## src/rtl/aes_seq_pkg.sv

```systemverilog
// aes_seq_pkg: shared FSM state type, seed width and parameter defaults for the
// AES/PRNG sequencer.
package aes_seq_pkg;

   typedef enum logic [1:0] {SEED, SEED_WAIT, IDLE, RUN} seq_state_t;

   localparam int SEED_W            = 80;
   localparam int DEF_RESEED_PERIOD = 1024;
   localparam int DEF_CNT_W         = 16;

endpackage

```

## src/rtl/aes_seq_reseed_ctr.sv

```systemverilog
// aes_seq_reseed_ctr: encryption counter, pending-reseed flag and reseed-due decision.
// AUTO_RESEED_EN adds a periodic reseed after RESEED_PERIOD encryptions.
module aes_seq_reseed_ctr
   import aes_seq_pkg::*;
#(
   parameter int RESEED_PERIOD = DEF_RESEED_PERIOD,
   parameter int CNT_W         = DEF_CNT_W
) (
   input  logic             clk,
   input  logic             rst,
   input  logic             clr,
   input  logic             inc,
   input  logic             req,
   output logic [CNT_W-1:0] count,
   output logic             pending,
   output logic             due
);

   logic [CNT_W-1:0] count_q, count_d;
   logic             pending_q, pending_d;
   logic             auto_hit;

   if (RESEED_PERIOD < 1 || longint'(RESEED_PERIOD) >= (longint'(1) << CNT_W)) begin : g_bad_period
      $error("RESEED_PERIOD must lie in 1 .. 2**CNT_W-1");
   end

`ifdef AUTO_RESEED_EN
   assign auto_hit = count_q == CNT_W'(RESEED_PERIOD - 1);
`else
   assign auto_hit = 1'b0;
`endif

   // A clear wins over a same-cycle request: that reseed is already starting.
   always_comb begin
      count_d   = clr ? '0 : count_q + CNT_W'(inc);
      pending_d = !clr && (pending_q || req);
   end

   always_ff @(posedge clk) begin
      if (rst) begin
         count_q   <= '0;
         pending_q <= 1'b0;
      end else begin
         count_q   <= count_d;
         pending_q <= pending_d;
      end
   end

   assign count   = count_q;
   assign pending = pending_q;
   assign due     = pending_q || req || auto_hit;

endmodule

```

## src/rtl/aes_prng_sequencer.sv

```systemverilog
// aes_prng_sequencer: seeds the PRNG, gates encryption requests on core/PRNG readiness
// and schedules reseeds between encryptions (periodic reseed under AUTO_RESEED_EN).
module aes_prng_sequencer
   import aes_seq_pkg::*;
#(
   parameter int RESEED_PERIOD = DEF_RESEED_PERIOD,
   parameter int CNT_W         = DEF_CNT_W
) (
   input  logic              clk,
   input  logic              rst,
   input  logic              req_valid,
   output logic              req_ready,
   output logic              done,
   input  logic [SEED_W-1:0] seed_in,
   input  logic              reseed_req,
   output logic              core_valid_in,
   input  logic              core_ready,
   input  logic              core_cipher_valid,
   output logic [SEED_W-1:0] prng_seed,
   output logic              prng_start_reseed,
   output logic              prng_out_ready,
   input  logic              prng_out_valid,
   input  logic              prng_busy,
   output logic [CNT_W-1:0]  enc_count,
   output logic              rnd_err
);

   seq_state_t        state_q, state_d;
   logic              done_q, done_d;
   logic              start_q, start_d;
   logic              err_q, err_d;
   logic [SEED_W-1:0] seed_q, seed_d;
   logic              pending, due, finish;

   assign finish         = state_q == RUN && core_cipher_valid;
   assign req_ready      = state_q == IDLE && core_ready && prng_out_valid && !pending;
   assign core_valid_in  = req_valid && req_ready;
   assign prng_out_ready = state_q == RUN;

   aes_seq_reseed_ctr #(
      .RESEED_PERIOD (RESEED_PERIOD),
      .CNT_W         (CNT_W)
   ) u_ctr (
      .clk     (clk),
      .rst     (rst),
      .clr     (state_q == SEED),
      .inc     (finish),
      .req     (reseed_req),
      .count   (enc_count),
      .pending (pending),
      .due     (due)
   );

   // The first SEED_WAIT cycle carries the reseed pulse, so a stale valid from the
   // previous seed must not end the wait there.
   always_comb begin
      seed_d  = state_q == SEED ? seed_in : seed_q;
      start_d = state_q == SEED;
      done_d  = finish;
      err_d   = err_q || (prng_out_ready && !prng_out_valid);
      state_d = state_q;
      case (state_q)
         SEED:      state_d = SEED_WAIT;
         SEED_WAIT: if (!start_q && !prng_busy && prng_out_valid) state_d = pending ? SEED : IDLE;
         IDLE:      state_d = pending ? SEED : core_valid_in ? RUN : IDLE;
         RUN:       if (core_cipher_valid) state_d = due ? SEED : IDLE;
         default:   state_d = SEED;
      endcase
   end

   always_ff @(posedge clk) begin
      if (rst) begin
         state_q <= SEED;
         done_q  <= 1'b0;
         start_q <= 1'b0;
         err_q   <= 1'b0;
         seed_q  <= '0;
      end else begin
         state_q <= state_d;
         done_q  <= done_d;
         start_q <= start_d;
         err_q   <= err_d;
         seed_q  <= seed_d;
      end
   end

   assign done              = done_q;
   assign prng_start_reseed = start_q;
   assign prng_seed         = seed_q;
   assign rnd_err           = err_q;

endmodule
```

## config.mk

```make
export PLATFORM = ihp-sg13g2
export DESIGN_NAME = aes_prng_sequencer
export DESIGN_NICKNAME = d
export VERILOG_FILES = /design/src/rtl/aes_seq_pkg.sv /design/src/rtl/aes_seq_reseed_ctr.sv /design/src/rtl/aes_prng_sequencer.sv
export SDC_FILE = /design/constraint.sdc
export NUM_CORES = 1
export LEC_CHECK = 0
export BUFFER_PORTS_ARGS = -buffer_cell sg13g2_buf_2
export CORE_UTILIZATION = 35
export CTS_CLUSTER_SIZE = 8
export DETAILED_ROUTE_END_ITERATION = 8
export PLACE_DENSITY = 0.72
export REMOVE_ABC_BUFFERS = 1
export SYNTH_ARGS = -nofsm -noshare
export SYNTH_HDL_FRONTEND = slang
export SYNTH_SLANG_ARGS = --single-unit
export TNS_END_PERCENT = 5
```

## constraint.sdc

```tcl
create_clock -name clk -period 2 [get_ports clk]
set_clock_uncertainty 0.05 [all_clocks]
set_input_delay 0.4 -clock clk [delete_from_list [all_inputs] [get_ports clk]]
set_output_delay 0.4 -clock clk [all_outputs]
set_load 0.01 [all_outputs]
```

==> summary.md, run 1 <==
| Metric | Value |
|---|---|
| Status | complete, but fails checks |
| Failing checks | fanout limit |
| Main combinational cell family by area after synthesis | compound AO/OA/AOI/OAI gates |
| Die Height | 180 um |
| R2R Path End | u_ctr.count[15] |
| Cts bufs inserted | 17 |
| GRT overflow | 0 |
| Worst Path Arrival | 1.56 ns |
| Synth Area per Inst | 19.7 um^2 |
| Clock insertion delay at the later pin of the skew report | 0.29 ns |
| Worst Max-Slew Pin Slew | roughly 0.32 ns |
| Crit-path slowest cell | nor2_1 |
| Final hold slack | 0.223 ns |
| Maximum clock frequency | 0.699 GHz |
| Pleak | 691 nW |
| Yosys cell types | 26 |
| Port-buffer cells | 189 |
| Die width | 180 um |
| Routed vias/inst | 4.82 |
| Post-Syn Area | 7390 um^2 |
| Max stage delay on crit path | 0.26 ns |
| Std-Cell Rows | 38 |
| DR WL/cell | 23.9 um |
| Combinational Power Share | 7.2% |
| Hold Buf Count CTS | 0 |
| CTS sink cnt | 102 |
| Final setup viols | 0 |
| Starting DRC count in detailed routing | 140 |
| Post-CTS Setup Repair Bufs | 0 |
| Clock-pin slew on the worst setup and hold paths | 0.03 ns |
| Clock root buffer master | buf_8 |
| Starting Density | 35.5% |
| Hold Path Stages | 2 |
| TritonCTS clock tree | done |
| DIE AREA | 32500 um^2 |
| Mux contribution to synthesized area | 0.246% |
| Max-slew violation count | 0 |
| Max-fanout violation count | 1 |
| Hold Path Sink | done |
| Via count | 3385 |
| Antenna violations before repair | 0 |
| Slew HR | 87.2% |
| Area added between synthesis and finish | 45.0% |
| Fin crit period | roughly 1.4 ns |
| Number of synthesized register bits | 102 |
| Worst slack at placement | ~0.44 ns |
| Critical Path Source Type | flip-flop |
| WL Metal4 | 94 um |
| RD Place Congestion | 0.572 |
| Setup slack, reg-to-reg | 0.57 ns |
| Worst vdd ir | roughly 7 mV |
| Sequential share of the synthesized area | 67.7% |
| Post-synthesis xor/xnor area fraction | 2.16% |
| Setup ws final | between 0.5 and 0.6 ns |
| Min-delay worst type | in -> reg |
| Worst r2r src | state_q[1] |
| Fill cells | 1214 |
| Antenna diode count | 0 |
| Routed wire length | 16800 um |
| P_sw | between 0.0008 and 0.0009 W |
| Maximum clock insertion buffer count | 2 |
| Clock Power Share | 35.0% |
| I/O pins | 190 |
| Hold Crit Start | rst |
| Pint | between 0.004 and 0.005 W |
| Endpoints failing hold | 0 |
| Hpwl dp | between 10000 and 15000 um |
| Ys Warns | 1 |
| Sequential share of power | 57.8% |
| Resized cells post-CTS | 0 |
| Total Nets Final | around 780 |
| Cells along the critical path | buf_1 -> nor2_1 -> nor2_1 -> buf_2 -> buf_1 -> and2_1 -> mux2_1 |
| Sw Share | 16.3% |
| Metal2 Wirelength | 9590 um |
| Detailed-route DRC error count | 0 |
| Layout cell share with drive strength beyond 1 | 30.5% |
| Compound-Gate Fraction of Synth Area | 13.5% |
| Synthesized instance count | 375 |
| Simple-Gate Fraction of Synth Area | 7.74% |
| Core Footprint | 20800 um^2 |
| First-pass iteration count of the detailed router | 4 |
| Worst path top cell family by delay | buffers and inverters |
| CTS H-tree lvls | 4 |
| Post-route ant nets | 0 |
| CP Capture Type | flip-flop |
| CP Buf/Inv Count | 3 |
| Max-Cap Viols | 0 |
| Well Taps | 0 |
| Number of global-route vias before repair | ~3.6k |
| Critical Path RT | roughly 2.1 ns |
| GRT Total Usage | 6.96% |
| P per Cell Area | 481 nW/um^2 |
| R2R depth | 7 |
| Metal3 wire length | approximately 7000 um |
| Critical path class | reg -> reg |
| RSZ-0062 raised after global routing | false |
| Crit-path max FO | 8 |
| First-pass GRT wire length | 25700 um |
| Pin count of the biggest net entering global routing | 17 |
| Tcrit/Tclk final | between 70% and 80% |
-- per-layer routing --
layer	vias up	global-route usage (%)	share of wire, %
Metal5	-	0	0
Metal4	0	0	0.56
Metal3	21	10.7	42
Metal2	1476	17.9	57
Metal1	1888	-	-
-- layout make-up --
cell class / count / area [um^2] / share of cell area, %
multi-input combinational: 166 / 1750 / 16.3
sequential: 102 / 5000 / 46.6
clock inverter: 10 / 54.4 / 0.508
inverter: 85 / 463 / 4.32
timing repair buffer: 220 / 1960 / 18.3
tie: 102 / 740 / 6.91
clock buffer: 17 / 749 / 7.00
-- cell families after synthesis --
group,count (synthesis)
AO/OA/AOI/OAI,94
other,1
buffers and inverters,106
multiplexers,1
XOR/XNOR,11
flip-flops,102
AND/OR/NAND/NOR,60
-- how the worst max path moves through the flow --
| stage | startpoint | endpoint | slack, ns | cells past startpoint |
|---|---|---|---|---|
| global placement | rst | u_ctr.count[15] | 0.43 | 6 |
| finish | state_q[1] | u_ctr.count[15] | 0.57 | 7 |
| global route | state_q[1] | u_ctr.count[15] | 0.39 | 7 |
| detailed placement | rst | u_ctr.count[15] | 0.44 | 6 |
| floorplan | rst | prng_start_reseed | -1.31 | 1 |
| CTS | state_q[1] | u_ctr.count[15] | 0.54 | 7 |
-- flip-flops by register name, summed over array words and instances, names as in the netlist --
name and cells:
prng_seed 80, u_ctr.count 16, u_ctr.pending 1, prng_start_reseed 1, state_q 2, done 1
rnd_err 1
-- cell usage in the layout, fill, tap and decap left out, drive strengths merged, types with 3 or more instances in the layout --
cell    count
nor3        3
a22oi      80
tiehi     102
buf       237
o21ai       5
and2        6
nand4       4
and4        4
nand2       4
xnor2       6
inv        95
nor2b       3
xor2        5
nand3       6
nor2       19
a21oi       8
dfrbpq    102
and3        4
-- worst register-to-register path, stage by stage (launching register included) --
cell	delay [ns]
dfrbpq_1	0.19
buf_1	0.14
nor2_1	0.07
nor2_1	0.26
buf_2	0.21
buf_1	0.18
and2_1	0.12
mux2_1	0.09
-- Yosys cell counts, drive strengths merged --
| master | number | area share [%] |
|---|---|---|
| dfrbpq | 102 | 68 |
| inv | 85 | 6.3 |
| a22oi | 80 | 12 |
| buf | 21 | 2.3 |
| nor2 | 19 | 1.9 |
| a21oi | 8 | 0.98 |
| and2 | 6 | 0.74 |
| nand3 | 6 | 0.74 |
| xnor2 | 6 | 1.2 |
| o21ai | 5 | 0.61 |
| xor2 | 5 | 0.98 |
| and3 | 4 | 0.69 |
| and4 | 4 | 0.79 |
| nand2 | 4 | 0.39 |
| nand4 | 4 | 0.59 |
| nor2b | 3 | 0.37 |
| nor3 | 3 | 0.47 |
| nand3b | 2 | 0.34 |
| nor4 | 2 | 0.29 |
| or3 | 2 | 0.34 |
| a21o | 1 | 0.17 |
| mux2 | 1 | 0.25 |
| or2 | 1 | 0.12 |
| tiehi | 1 | 0.098 |
-- per-stage QoR --
stage	TNS [ns]	util (%)	cells	area [um^2]	total power, W
2_1_floorplan	-97.61	-	455	7950	0.00316
3_3_place_gp	0	47.6	675	9910	0.00337
3_5_place_dp	0	47.6	675	9910	0.00338
4_1_cts	0	51.4	702	10700	0.00520
5_1_grt	0	51.4	702	10700	0.00532
6_report	0	51.4	702	10700	0.00515
-- power by group through the flow --
stage          sequential [W]  clock (W)  combinational (W)
3_3_place_gp          0.00300          0           0.000366
4_1_cts               0.00298    0.00184           0.000373
3_5_place_dp          0.00301          0           0.000372
2_1_floorplan         0.00302          0           0.000139
6_report              0.00298    0.00180           0.000371
5_1_grt               0.00299    0.00192           0.000414
(Power assumes the default switching activity.)
==> inputs of run 2 (changes only) <==
PLACE_DENSITY = 0.74   (was 0.72)
clock period = 1.2 ns   (was 2 ns; I/O delays follow)
==> run 2 against run 1 <==
Compared with the run above:
- the run still ends with fanout limit unresolved
- die area unchanged
- utilization rose by 1.3 points
- cell area grew 2.4%
- sequential cell count did not move
- clock-buffer cell count did not move
- non-clock buffer count rose by 12
- first-iteration DRC count shrank 32%
- largest power group unchanged
==> summary.md, run 2 (same netlist as run 1, synthesis figures left out) <==
| Metric | Value |
|---|---|
| Worst Max-Slew Pin Slew | 0.185 ns |
| GRT overflow | 0 |
| Post-CTS Setup Repair Bufs | 0 |
| Number of global-route vias before repair | 3795 |
| Cells after DPL | 687 |
| P per Cell Area | between 700 and 800 nW/um^2 |
| Final setup viols | 0 |
| First-pass iteration count of the detailed router | 4 |
| Layout cell share with drive strength beyond 1 | 32.1% |
| Most frequent cells in the layout | buf_2, tiehi, dfrbpq_1, inv_1, a22oi_1 |
| Hold Path Stages | 3 |
| CP Capture Type | output pin |
| Min-delay worst type | in -> reg |
| Crit-path max FO | 7 |
| Routed vias/inst | 4.90 |
| Maximum clock frequency | about 0.86 GHz |
| Pin count of the biggest net entering global routing | 17 |
| Die Height | 180 um |
| Antenna diode count | 0 |
| Max-fanout violation count | 1 |
| Setup TNS | 0 ns |
| TritonCTS clock tree | done |
| Slew HR | 92.6% |
| DR WL/cell | ~24 um |
| Worst Setup SP | state_q[0] |
| Routed wire length | 17500 um |
| Worst vdd ir | 8.35 mV |
| Status | complete, but fails checks |
| Clock root buffer master | buf_8 |
| Well Taps | 0 |
| Post-route ant nets | 0 |
| Critical path class | reg -> out |
| Hpwl dp | 14400 um |
| Placed Area | 10200 um^2 |
| DIE AREA | 32500 um^2 |
| Max reg flops | 80 |
| Worst Path Arrival | between 0.8 and 0.9 ns |
| Cell area after layout | 11000 um^2 |
| CTS sink cnt | 102 |
| Total power | 0.00865 W |
| Std-Cell Rows | 38 |
| Max-Cap Viols | 0 |
| Starting DRC count in detailed routing | 95 |
| RSZ-0062 raised after global routing | true |
| RD Place Congestion | 0.570 |
| R2R depth | 6 |
| Die width | 180 um |
| Core Footprint | around 21000 um^2 |
| GRT Total Usage | between 7 and 8% |
| Via count | 3499 |
| Critical Path Source Type | flip-flop |
| Critical Path RT | 0.91 ns |
| Antenna violations before repair | 0 |
| Endpoints failing hold | 0 |
| Total Nets Final | ~790 |
| Failing checks | fanout limit |
| Area added between synthesis and finish | 48.6% |
| Pleak | 682 nW |
| Tcrit/Tclk final | between 90% and 100% |
| Detailed-route DRC error count | 0 |
| Port-buffer cells | 189 |
| Final hold slack | 0.0764 ns |
| Maximum clock insertion buffer count | 2 |
| Fin crit period | 1.17 ns |
| Starting Density | a little over a third |
| Max-slew violation count | 0 |
| Clock insertion delay at the later pin of the skew report | around 0.29 ns |
| First-pass GRT wire length | 26700 um |
| I/O pins | 190 |
| CTS H-tree lvls | 4 |
| Clock-pin slew on the worst setup and hold paths | around 0.030 ns |
| Most common cell after layout, fill and taps aside | buf_2 |
| Hold Crit Start | seed_in[24] |
| Worst r2r src | state_q[1] |
| Cts bufs inserted | 17 |
| Final std cells w/o fill | 714 |
run 2: cell types whose count changed in the layout (fill, tap and decap cells not counted):
cell	before	now
buf_8	1	10
buf_4	1	3
dfrbpq_1	102	100
dfrbpq_2	0	2
buf_2	195	196
nor3_1	2	1
nor3_2	1	2
run 2: final timing paths:
path,end,slack (ns)
setup reg to reg,prng_seed[6],0.11
hold / removal,prng_seed[24],0.08
setup / recovery,core_valid_in,0.03
hold reg to reg,rnd_err,0.23
run 2: worst max-delay path, stage by stage, from the launching register on:
cell and delay, ns:
dfrbpq_2 0.21, nor2b_1 0.08, and4_1 0.19, buf_2 0.10
run 2: report_power, final:
part | internal, W | total [W] | switching, W
combinational | 0.000323 | 0.000674 | 0.000350
sequential | 0.00489 | 0.00497 | 0.0000828
clock | 0.00202 | 0.00300 | 0.000981
total | 0.00723 | 0.00865 | 0.00141
run 2: routing by layer:
metal	wire length, um	track usage (%)
Metal4	265	0
Metal3	7200	11.0
Metal5	43	0
Metal2	9950	18.9
run 2: what timing repair did:
item	in CTS	in global routing
gates resized for setup	2	2
endpoints found under the setup margin	2	11
pin swaps	0	0
hold buffers	0	0
run 2: cell type report:
type                       instances  area [um^2]
clock buffer                      17          749
clock inverter                    10         54.4
fill                            1193         9850
inverter                          85          463
multi-input combinational        166         1760
sequential                       102         5000
tie                              102          740
timing repair buffer             232         2210
run 2: through the flow:
| stage | utilization, % | setup WS [ns] |
|---|---|---|
| after floorplan | - | -1.96 |
| after global placement | 48.7 | 0.0730 |
| after detailed placement | 48.8 | -0.0845 |
| after CTS | 52.7 | 0.0240 |
| after global routing | 52.7 | -0.0389 |
| final | 52.7 | 0.0319 |
==> inputs of run 3 (changes only) <==
CORE_MARGIN = 17   (was not set)
==> run 3 against run 2 <==
Compared with the run above:
- the flow still finishes with violations (fanout limit)
- utilization up 1.6 points
- combinational power up 1%
- clock power about the same
- final cell count up 0.14%
- worst setup slack better by 0.032 ns
- sequential cell count unchanged
- fmax up 2.8%
- critical endpoint unchanged
- largest cell class unchanged
==> summary.md, run 3 (same netlist as run 1, synthesis figures left out) <==
| Metric | Value |
|---|---|
| Min-delay worst type | in -> reg |
| Final setup viols | 0 |
| Max reg flops | 80 |
| Antenna diode count | 0 |
| Clock root buffer master | buf_8 |
| Port-buffer cells | 189 |
| Routed vias/inst | between 4 and 5 |
| Core Footprint | 20300 um^2 |
| GRT Total Usage | 7.31% |
| Metal2 Wirelength | approximately 10000 um |
| Routed wire length | between 15000 and 20000 um |
| Antenna violations before repair | 0 |
| Std-Cell Rows | 37 |
| Status | complete, but fails checks |
| WL Metal4 | 195 um |
| Die width | 179 um |
| Post-route ant nets | 0 |
| Pin count of the biggest net entering global routing | 17 |
| Crit-path max FO | 5 |
| Pint | 0.00724 W |
| Slew HR | 90.5% |
| Maximum clock insertion buffer count | 2 |
| Maximum clock frequency | about 0.88 GHz |
| First-pass iteration count of the detailed router | 4 |
| Final std cells w/o fill | 715 |
| Clock insertion delay at the later pin of the skew report | 0.30 ns |
| Metal2 GRT Util | 18.7% |
| First-pass GRT wire length | approximately 26000 um |
| Total Nets Final | 795 |
| Critical Path Source Type | flip-flop |
| Number of global-route vias before repair | between 3k and 4k |
| Endpoints failing hold | 0 |
| Sw Share | 16.4% |
| Critical path class | reg -> out |
| Final hold slack | ~0.065 ns |
| Fin crit period | 1.14 ns |
| Cts bufs inserted | 17 |
| Metal3 Resource Use GR | 11.2% |
| Hold Buf Count CTS | 0 |
| Worst Max-Slew Pin Slew | around 0.24 ns |
| DIE AREA | roughly 32000 um^2 |
| Metal3 wire length | 7420 um |
| Tcrit/Tclk final | 94.7% |
| CTS H-tree lvls | 4 |
| Max-slew violation count | 0 |
| Layout cell share with drive strength beyond 1 | between 30% and 40% |
| Cells after DPL | 687 |
| Combinational Power Share | 7.9% |
| Max-Cap Viols | 0 |
| RD Place Congestion | 0.570 |
| Worst vdd ir | 34.7 mV |
| Setup ws final | 0.0640 ns |
| Hpwl dp | ~15000 um |
| Detailed-route DRC error count | 0 |
| TritonCTS clock tree | done |
| Well Taps | 0 |
| CP Capture Type | output pin |
| Area added between synthesis and finish | 49.2% |
| Grt peak-use layer | Metal2 |
| Pleak | 652 nW |
| Die Height | 179 um |
| Clock-pin slew on the worst setup and hold paths | 0.03 ns |
| CTS sink cnt | between 100 and 150 |
| Max-fanout violation count | 1 |
| P per Cell Area | 786 nW/um^2 |
| Critical Path RT | 0.91 ns |
| Clock Power Share | between 30% and 40% |
| Starting DRC count in detailed routing | 98 |
| P_sw | 0.00142 W |
| Setup TNS | 0 ns |
| Via count | 3506 |
| GRT Metal4 Usage | less than 1% |
| Worst Path Arrival | 0.85 ns |
| Starting Density | a little over a third |
| Most frequent cells in the layout | buf_2, tiehi, dfrbpq_1, inv_1, a22oi_1 |
| GRT overflow | 0 |
| DR WL/cell | 24.5 um |
| I/O pins | 190 |
| Most common cell after layout, fill and taps aside | buf_2 |
| Failing checks | fanout limit |
| Worst slack at placement | slightly above 0.06 ns |
| Sequential share of power | 57.4% |
==> run 3: changes by cell type in the layout (fill, tap and decap cells not counted), sizes merged <==
cell	previous run	this run
buf	249	250
==> run 3: power groups by stage <==
| stage | Combinational, W | Sequential, W | Clock, W |
|---|---|---|---|
| 6_report | 0.000683 | 0.00497 | 0.00301 |
| 4_1_cts | 0.000682 | 0.00497 | 0.00309 |
| 3_5_place_dp | 0.000679 | 0.00501 | 0 |
| 3_3_place_gp | 0.000662 | 0.00500 | 0 |
| 2_1_floorplan | 0.000232 | 0.00504 | 0 |
| 5_1_grt | 0.000753 | 0.00499 | 0.00322 |
==> run 3: routing by layer <==
| metal | share of wire, % | vias up |
|---|---|---|
| Metal1 | - | 1917 |
| Metal2 | 57 | 1549 |
| Metal5 | 0 | - |
| Metal4 | 1.1 | 0 |
| Metal3 | 42 | 40 |
==> run 3: final timing paths <==
path | start | to | slack (ns) | cells past startpoint
max | state_q[1] | core_valid_in | 0.06 | 3
min | rst | state_q[1] | 0.06 | 2
max reg2reg | u_ctr.count[9] | u_ctr.count[15] | 0.12 | 4
min reg2reg | rnd_err | rnd_err | 0.24 | 2
==> run 3: cell type report <==
class | count | area [um^2]
clock buffers | 17 | 749
repair buffers | 233 | 2260
clock inverters | 10 | 54.4
inverters | 85 | 463
flip-flops and latches | 102 | 5000
multi-input cells | 166 | 1760
tie cells | 102 | 740
fillers | 1119 | 9260
==> run 3: worst max-delay path, cell delays in order, from the launching register on <==
cell and delay, ns:
dfrbpq_2 0.21, buf_8 0.09, and4_1 0.16, buf_2 0.09
==> run 3: timing repair <==
action | in CTS | in global routing
resized for setup | 2 | 4
pin swaps | 0 | 1
setup buffers | 0 | 1
setup endpoints to repair | 2 | 2
==> run 3: per-stage QoR <==
| step | utilization, % | area, um^2 | total power (W) |
|---|---|---|---|
| after floorplan | - | 7950 | 0.00527 |
| after global placement | 50.2 | 10200 | 0.00566 |
| after detailed placement | 50.2 | 10200 | 0.00569 |
| after CTS | 54.2 | 11000 | 0.00874 |
| after global routing | 54.3 | 11000 | 0.00896 |
| final | 54.3 | 11000 | 0.00866 |
